==> src/rtl/divider_taint_track_pkg.sv <==
// Shared definitions for the taint-tracking restoring divider: state encoding,
// counter sizing and the taint OR-reduce helper.
package divider_taint_track_pkg;

  localparam logic [1:0] IDLE = 2'd0;
  localparam logic [1:0] RUN  = 2'd1;
  localparam logic [1:0] DONE = 2'd2;

  // Widest taint vector the OR-reduce helper accepts; callers zero-extend.
  localparam int TAINT_MAX_W = 1024;

  function automatic int counter_width(input int width);
    return $clog2(width + 1);
  endfunction

  // Any tainted bit taints every bit derived from the whole vector; callers
  // replicate the result across the destination width.
  function automatic logic taint_any(input logic [TAINT_MAX_W-1:0] t);
    return |t;
  endfunction

endpackage

==> src/rtl/divider_datapath_taint_track.sv <==
// Remainder/quotient/divisor registers of the restoring divider together with
// the compare/subtract step and its conservative taint propagation.
module divider_datapath_taint_track
  import divider_taint_track_pkg::*;
#(
  parameter int WIDTH = 128
) (
  input  logic             clk,
  input  logic             rst,
  input  logic             load,
  input  logic             step,
  input  logic [WIDTH-1:0] dividend,
  input  logic [WIDTH-1:0] dividend_t,
  input  logic [WIDTH-1:0] divisor,
  input  logic [WIDTH-1:0] divisor_t,
  output logic [WIDTH-1:0] quotient,
  output logic [WIDTH-1:0] quotient_t,
  output logic [WIDTH-1:0] remainder,
  output logic [WIDTH-1:0] remainder_t
);

  logic [WIDTH-1:0] dvd, dvd_t, dsr, dsr_t;
  logic [WIDTH:0]   shifted, shifted_t;
  logic [WIDTH-1:0] diff;
  logic             sub_sel, sub_sel_t, in_any_t;

  assign shifted   = {remainder, dvd[WIDTH-1]};
  assign shifted_t = {remainder_t, dvd_t[WIDTH-1]};
  assign sub_sel   = shifted >= {1'b0, dsr};
  assign sub_sel_t = taint_any(TAINT_MAX_W'(shifted_t)) | taint_any(TAINT_MAX_W'(dsr_t));
  assign in_any_t  = taint_any(TAINT_MAX_W'(divisor_t));
  // The restoring invariant keeps shifted < 2*divisor, so the low bits suffice.
  assign diff      = shifted[WIDTH-1:0] - dsr;

  always_ff @(posedge clk or negedge rst) begin
    if (!rst) begin
      dvd         <= '0;
      dvd_t       <= '0;
      dsr         <= '0;
      dsr_t       <= '0;
      quotient    <= '0;
      quotient_t  <= '0;
      remainder   <= '0;
      remainder_t <= '0;
    end else if (load) begin
      dvd   <= dividend;
      dvd_t <= dividend_t;
      dsr   <= divisor;
      dsr_t <= divisor_t;
      if (divisor == '0) begin
        quotient    <= '1;
        quotient_t  <= {WIDTH{in_any_t}};
        remainder   <= dividend;
        remainder_t <= dividend_t | {WIDTH{in_any_t}};
      end else begin
        quotient    <= '0;
        quotient_t  <= '0;
        remainder   <= '0;
        remainder_t <= '0;
      end
    end else if (step) begin
      dvd        <= {dvd[WIDTH-2:0], 1'b0};
      dvd_t      <= {dvd_t[WIDTH-2:0], 1'b0};
      quotient   <= {quotient[WIDTH-2:0], sub_sel};
      quotient_t <= {quotient_t[WIDTH-2:0], sub_sel_t};
      remainder  <= sub_sel ? diff : shifted[WIDTH-1:0];
      if (sub_sel_t)
        remainder_t <= '1;
      else if (sub_sel && |(shifted_t | {1'b0, dsr_t}))
        remainder_t <= '1;
      else
        remainder_t <= shifted_t[WIDTH-1:0];
    end
  end

endmodule

==> src/rtl/divider_taint_track.sv <==
// Sequential restoring divider with cell-level taint tracking; FSM, cycle
// counter and control taint live here, arithmetic lives in the datapath.
module divider_taint_track
  import divider_taint_track_pkg::*;
#(
  parameter int WIDTH = 128
) (
  input  logic             clk,
  input  logic             rst,
  input  logic             start,
  input  logic             start_t,
  input  logic [WIDTH-1:0] dividend,
  input  logic [WIDTH-1:0] dividend_t,
  input  logic [WIDTH-1:0] divisor,
  input  logic [WIDTH-1:0] divisor_t,
  output logic [WIDTH-1:0] quotient,
  output logic [WIDTH-1:0] quotient_t,
  output logic [WIDTH-1:0] remainder,
  output logic [WIDTH-1:0] remainder_t,
  output logic             quotientDone,
  output logic             quotientDone_t,
  output logic             divByZero,
  output logic             divByZero_t
);

  localparam int CNT_W = counter_width(WIDTH);

  logic [1:0]       state;
  logic             state_t;
  logic [CNT_W-1:0] count;
  logic             accept, step, divisor_zero, divisor_any_t;

  assign accept        = (state == IDLE) && start;
  assign step          = (state == RUN);
  assign divisor_zero  = (divisor == '0);
  assign divisor_any_t = taint_any(TAINT_MAX_W'(divisor_t));

  assign quotientDone_t = state_t & ((state == DONE) || (state == IDLE));

  // The counter only reaches DONE as zero on the divide-by-zero shortcut,
  // so it doubles as the record of which path was taken.
  always_ff @(posedge clk or negedge rst) begin
    if (!rst) begin
      state        <= IDLE;
      state_t      <= 1'b0;
      count        <= '0;
      quotientDone <= 1'b0;
      divByZero    <= 1'b0;
      divByZero_t  <= 1'b0;
    end else begin
      quotientDone <= (state == DONE);
      case (state)
        IDLE: begin
          state_t <= start_t | (start & divisor_any_t);
          if (start) begin
            count       <= '0;
            divByZero   <= 1'b0;
            divByZero_t <= divisor_any_t;
            state       <= divisor_zero ? DONE : RUN;
          end
        end
        RUN: begin
          count <= count + CNT_W'(1);
          if (count == CNT_W'(WIDTH - 1))
            state <= DONE;
        end
        DONE: begin
          divByZero <= (count == '0);
          state     <= IDLE;
        end
        default: state <= IDLE;
      endcase
    end
  end

  divider_datapath_taint_track #(.WIDTH(WIDTH)) u_datapath (
    .clk         (clk),
    .rst         (rst),
    .load        (accept),
    .step        (step),
    .dividend    (dividend),
    .dividend_t  (dividend_t),
    .divisor     (divisor),
    .divisor_t   (divisor_t),
    .quotient    (quotient),
    .quotient_t  (quotient_t),
    .remainder   (remainder),
    .remainder_t (remainder_t)
  );

endmodule
==> config.mk <==
export PLATFORM = ihp-sg13g2
export DESIGN_NAME = divider_taint_track
export DESIGN_NICKNAME = d
export VERILOG_FILES = /design/src/rtl/divider_taint_track_pkg.sv /design/src/rtl/divider_datapath_taint_track.sv /design/src/rtl/divider_taint_track.sv
export SDC_FILE = /design/constraint.sdc
export NUM_CORES = 2
export LEC_CHECK = 0
export BUFFER_PORTS_ARGS = -buffer_cell sg13g2_buf_1
export CORE_ASPECT_RATIO = 0.8
export CORE_MARGIN = 24
export CORE_UTILIZATION = 52
export DETAILED_ROUTE_END_ITERATION = 10
export PLACE_DENSITY = 0.79
export SYNTH_ARGS = -nofsm -noshare
export SYNTH_HDL_FRONTEND = slang
export SYNTH_HIERARCHICAL = 1
export SYNTH_SLANG_ARGS = --single-unit
==> constraint.sdc <==
create_clock -name clk -period 7.2 [get_ports clk]
set_input_delay 1.08 -clock clk [delete_from_list [all_inputs] [get_ports clk]]
set_output_delay 1.08 -clock clk [all_outputs]
set_load 0.05 [all_outputs]
==> metrics.yaml <==
row_count: 105
core_mm2: 0.1997
dr.first_iter.drc_count: 5220
critPathRequiredTime_ps: 7470
cap_violations: 0
metal2_length_um: 135600
gp_congestion: 0.6539
vias: 57310
ys.flop_type: "dfrbpq_1"
taps: 0
ios: 1032
relSlewSlack_pct: 72.24
nNetsFinal: 8644
wl_metal3_um: 144700
arrival_ps: 5270
first_pass_iters: 5
hold_viol_final: 0
final_cell_mix: "buf_1, o21ai_1, dfrbpq_1, nand2_1, a21oi_1"
antenna_found_initial: 10
cellLeakagePower_nw: 5715
syn-num-nets: 7394
final_util_pct: 60.64
startpoint_type: "register"
htreeDepth: 5
outcome: "complete, but fails checks"
drtAntennaViolNets: 0
cts-buffers-inserted: 179
power.density_mw_per_mm2: 231.0
crit_slowest_cell: "a221oi_1"
initial_core_util_pct: 52.75
ff_latch_area_mm2: 0.05085
clock_sinks: 1038
min_period_ps: 4998
die_h_um: 450.5
ys_warn_count: 4
wl_per_cell_um: 37.78
skew_ps: 60.47
multi_input_area_mm2: 0.04753
viasPerCell: 7.049
ys_seq_area_share_pct: 48.28
post-place-ws_ps: 2412
cts_tree: "built"
crit_type: "reg2reg"
hpwl_um: 251500
die_area_mm2: 0.2483
ctsRootBufferMaster: "buf_16"
clockBufferDepth: 4
grt_pass1_wl_um: 440100
area_growth_pct: 14.95
path_common_cell: "buf_1"
syn_avg_cell_area_um2: 15.31
finalCritPeriodShare_pct: 69.42
worst_slack_ps: 2202
ys_types: 39
syn_inst: 6878
cp-end-kind: "register"
io_buffers: 1031
grt_pass1_vias: 55500
grt-ovfl-total: 0
setup_violations: 0
grt_use_total_pct: 15.31
violations: "max-fanout violations"
cp_max_fo: 8
drv_fanout: 1
fmax_mhz: 200.1
drc_errors: 0
grt_max_degree: 17
finalMaxSlewViolations: 0
cpPeakStageDelay_ps: 610
irDropWorstVdd_v: 0.01180
rsz0062_at_grt: "no"
die_w_um: 551.2
layout-drive-gt1-share_pct: 2.620
final_common_cell: "buf_1"
hold_class: "reg2reg"
worst_pin_slew_ps: 696.1
setup_tns_ps: 0
wl_metal4_um: 23480
wl_um: 307200
clk_pin_slew_ps: 20
clk_latency_ps: 460
cts_setup_buffers: 0
fillers: 10070
syn-cell-area_mm2: 0.1053
cts.repair.resized: 0
synth-seq-cells: 1038
ctsHoldBuffers: 0
## synthesized netlist by cell type, types with 86 or more instances
cell	n	area, um2
nor2b_1	151	1370
nor3_1	86	780.2
mux2_1	211	3828
nand2_1	767	5567
a21oi_1	592	5371
nand2b_1	215	1950
buf_1	645	4681
inv_1	285	1551
xnor2_1	222	3222
nand3_1	86	780.2
nor2_1	325	2359
a22oi_1	235	2549
dfrbpq_1	1038	50850
and2_1	299	2713
o21ai_1	1052	9544
nor4_1	221	2406
## logic make-up (layout without fill, tap and decap cells)
family	count (synthesis)	in the layout	synth area share (%)
flops	1038	1038	48.28
xor+xnor	305	305	4.204
compound gates	1984	1984	17.95
simple gates	2346	2346	19.32
other cells	0	2	0
buf+inv	993	2244	6.590
mux	212	212	3.654
## through the flow
stage,cells,instance area (um2),hold WS (ps),power (mW)
2_1_floorplan,6878,105300,270.4,19.51
3_3_place_gp,7947,112800,281.4,21.96
3_5_place_dp,7947,112800,287.6,22.22
4_1_cts,8129,121100,295.0,27.77
5_1_grt,8131,121100,176.5,29.19
6_report,8131,121100,296.2,27.97
## metal layers
metal	track usage, %	up-vias	share of wire, %
Metal3	26.16	2972	47
Metal4	1.703	207	7.6
Metal1	-	26890	-
Metal2	33.78	27240	44
Metal5	0.3561	-	1.1
## sequential cells by signal (all words and copies together) (netlist names)
name	count
u_datapath/dsr	128
u_datapath/dsr_t	128
u_datapath/dvd	128
u_datapath/dvd_t	128
u_datapath/quotient	128
u_datapath/quotient_t	128
u_datapath/remainder	128
u_datapath/remainder_t	128
count	8
state	2
divByZero	1
divByZero_t	1
quotientDone	1
state_t	1
## report_power, final
part	internal [mW]	switching (mW)
Combinational	3.57	6.55
Sequential	10.9	1.49
Clock	3.66	1.84
Total	18.1	9.89
## worst paths after layout
path,startpoint,end,slack (ps),cells after the start
max in group asynchronous,rst,u_datapath/dsr_t[2],4200,8
setup / recovery,u_datapath/remainder[26],u_datapath/remainder[65],2200,25
hold / removal,u_datapath/quotient[71],u_datapath/quotient[71],300,2
min in group asynchronous,rst,u_datapath/dvd_t[3],1290,2
hold reg to reg,u_datapath/quotient[71],u_datapath/quotient[71],300,2
setup reg to reg,u_datapath/remainder[26],u_datapath/remainder[65],2200,25
## area by class of cell
class / count / area share (%)
Clock inverter: 1 / 0.005995
Inverter: 286 / 1.290
Sequential cell: 1038 / 42.00
Timing Repair Buffer: 1776 / 10.65
Clock buffer: 181 / 6.782
Multi-Input combinational cell: 4847 / 39.26
Antenna cell: 2 / 0.008992
## critical path, delay by kind of cell (launching register included)
family | cells | cell delay [ps]
AOI/OAI and AO/OA | 10 | 2380
xor gates and xnor gates | 2 | 260
buffers and inverters | 6 | 1220
and+or+nand+nor | 7 | 780
DFF | 1 | 180
(Power assumes the default switching activity.)
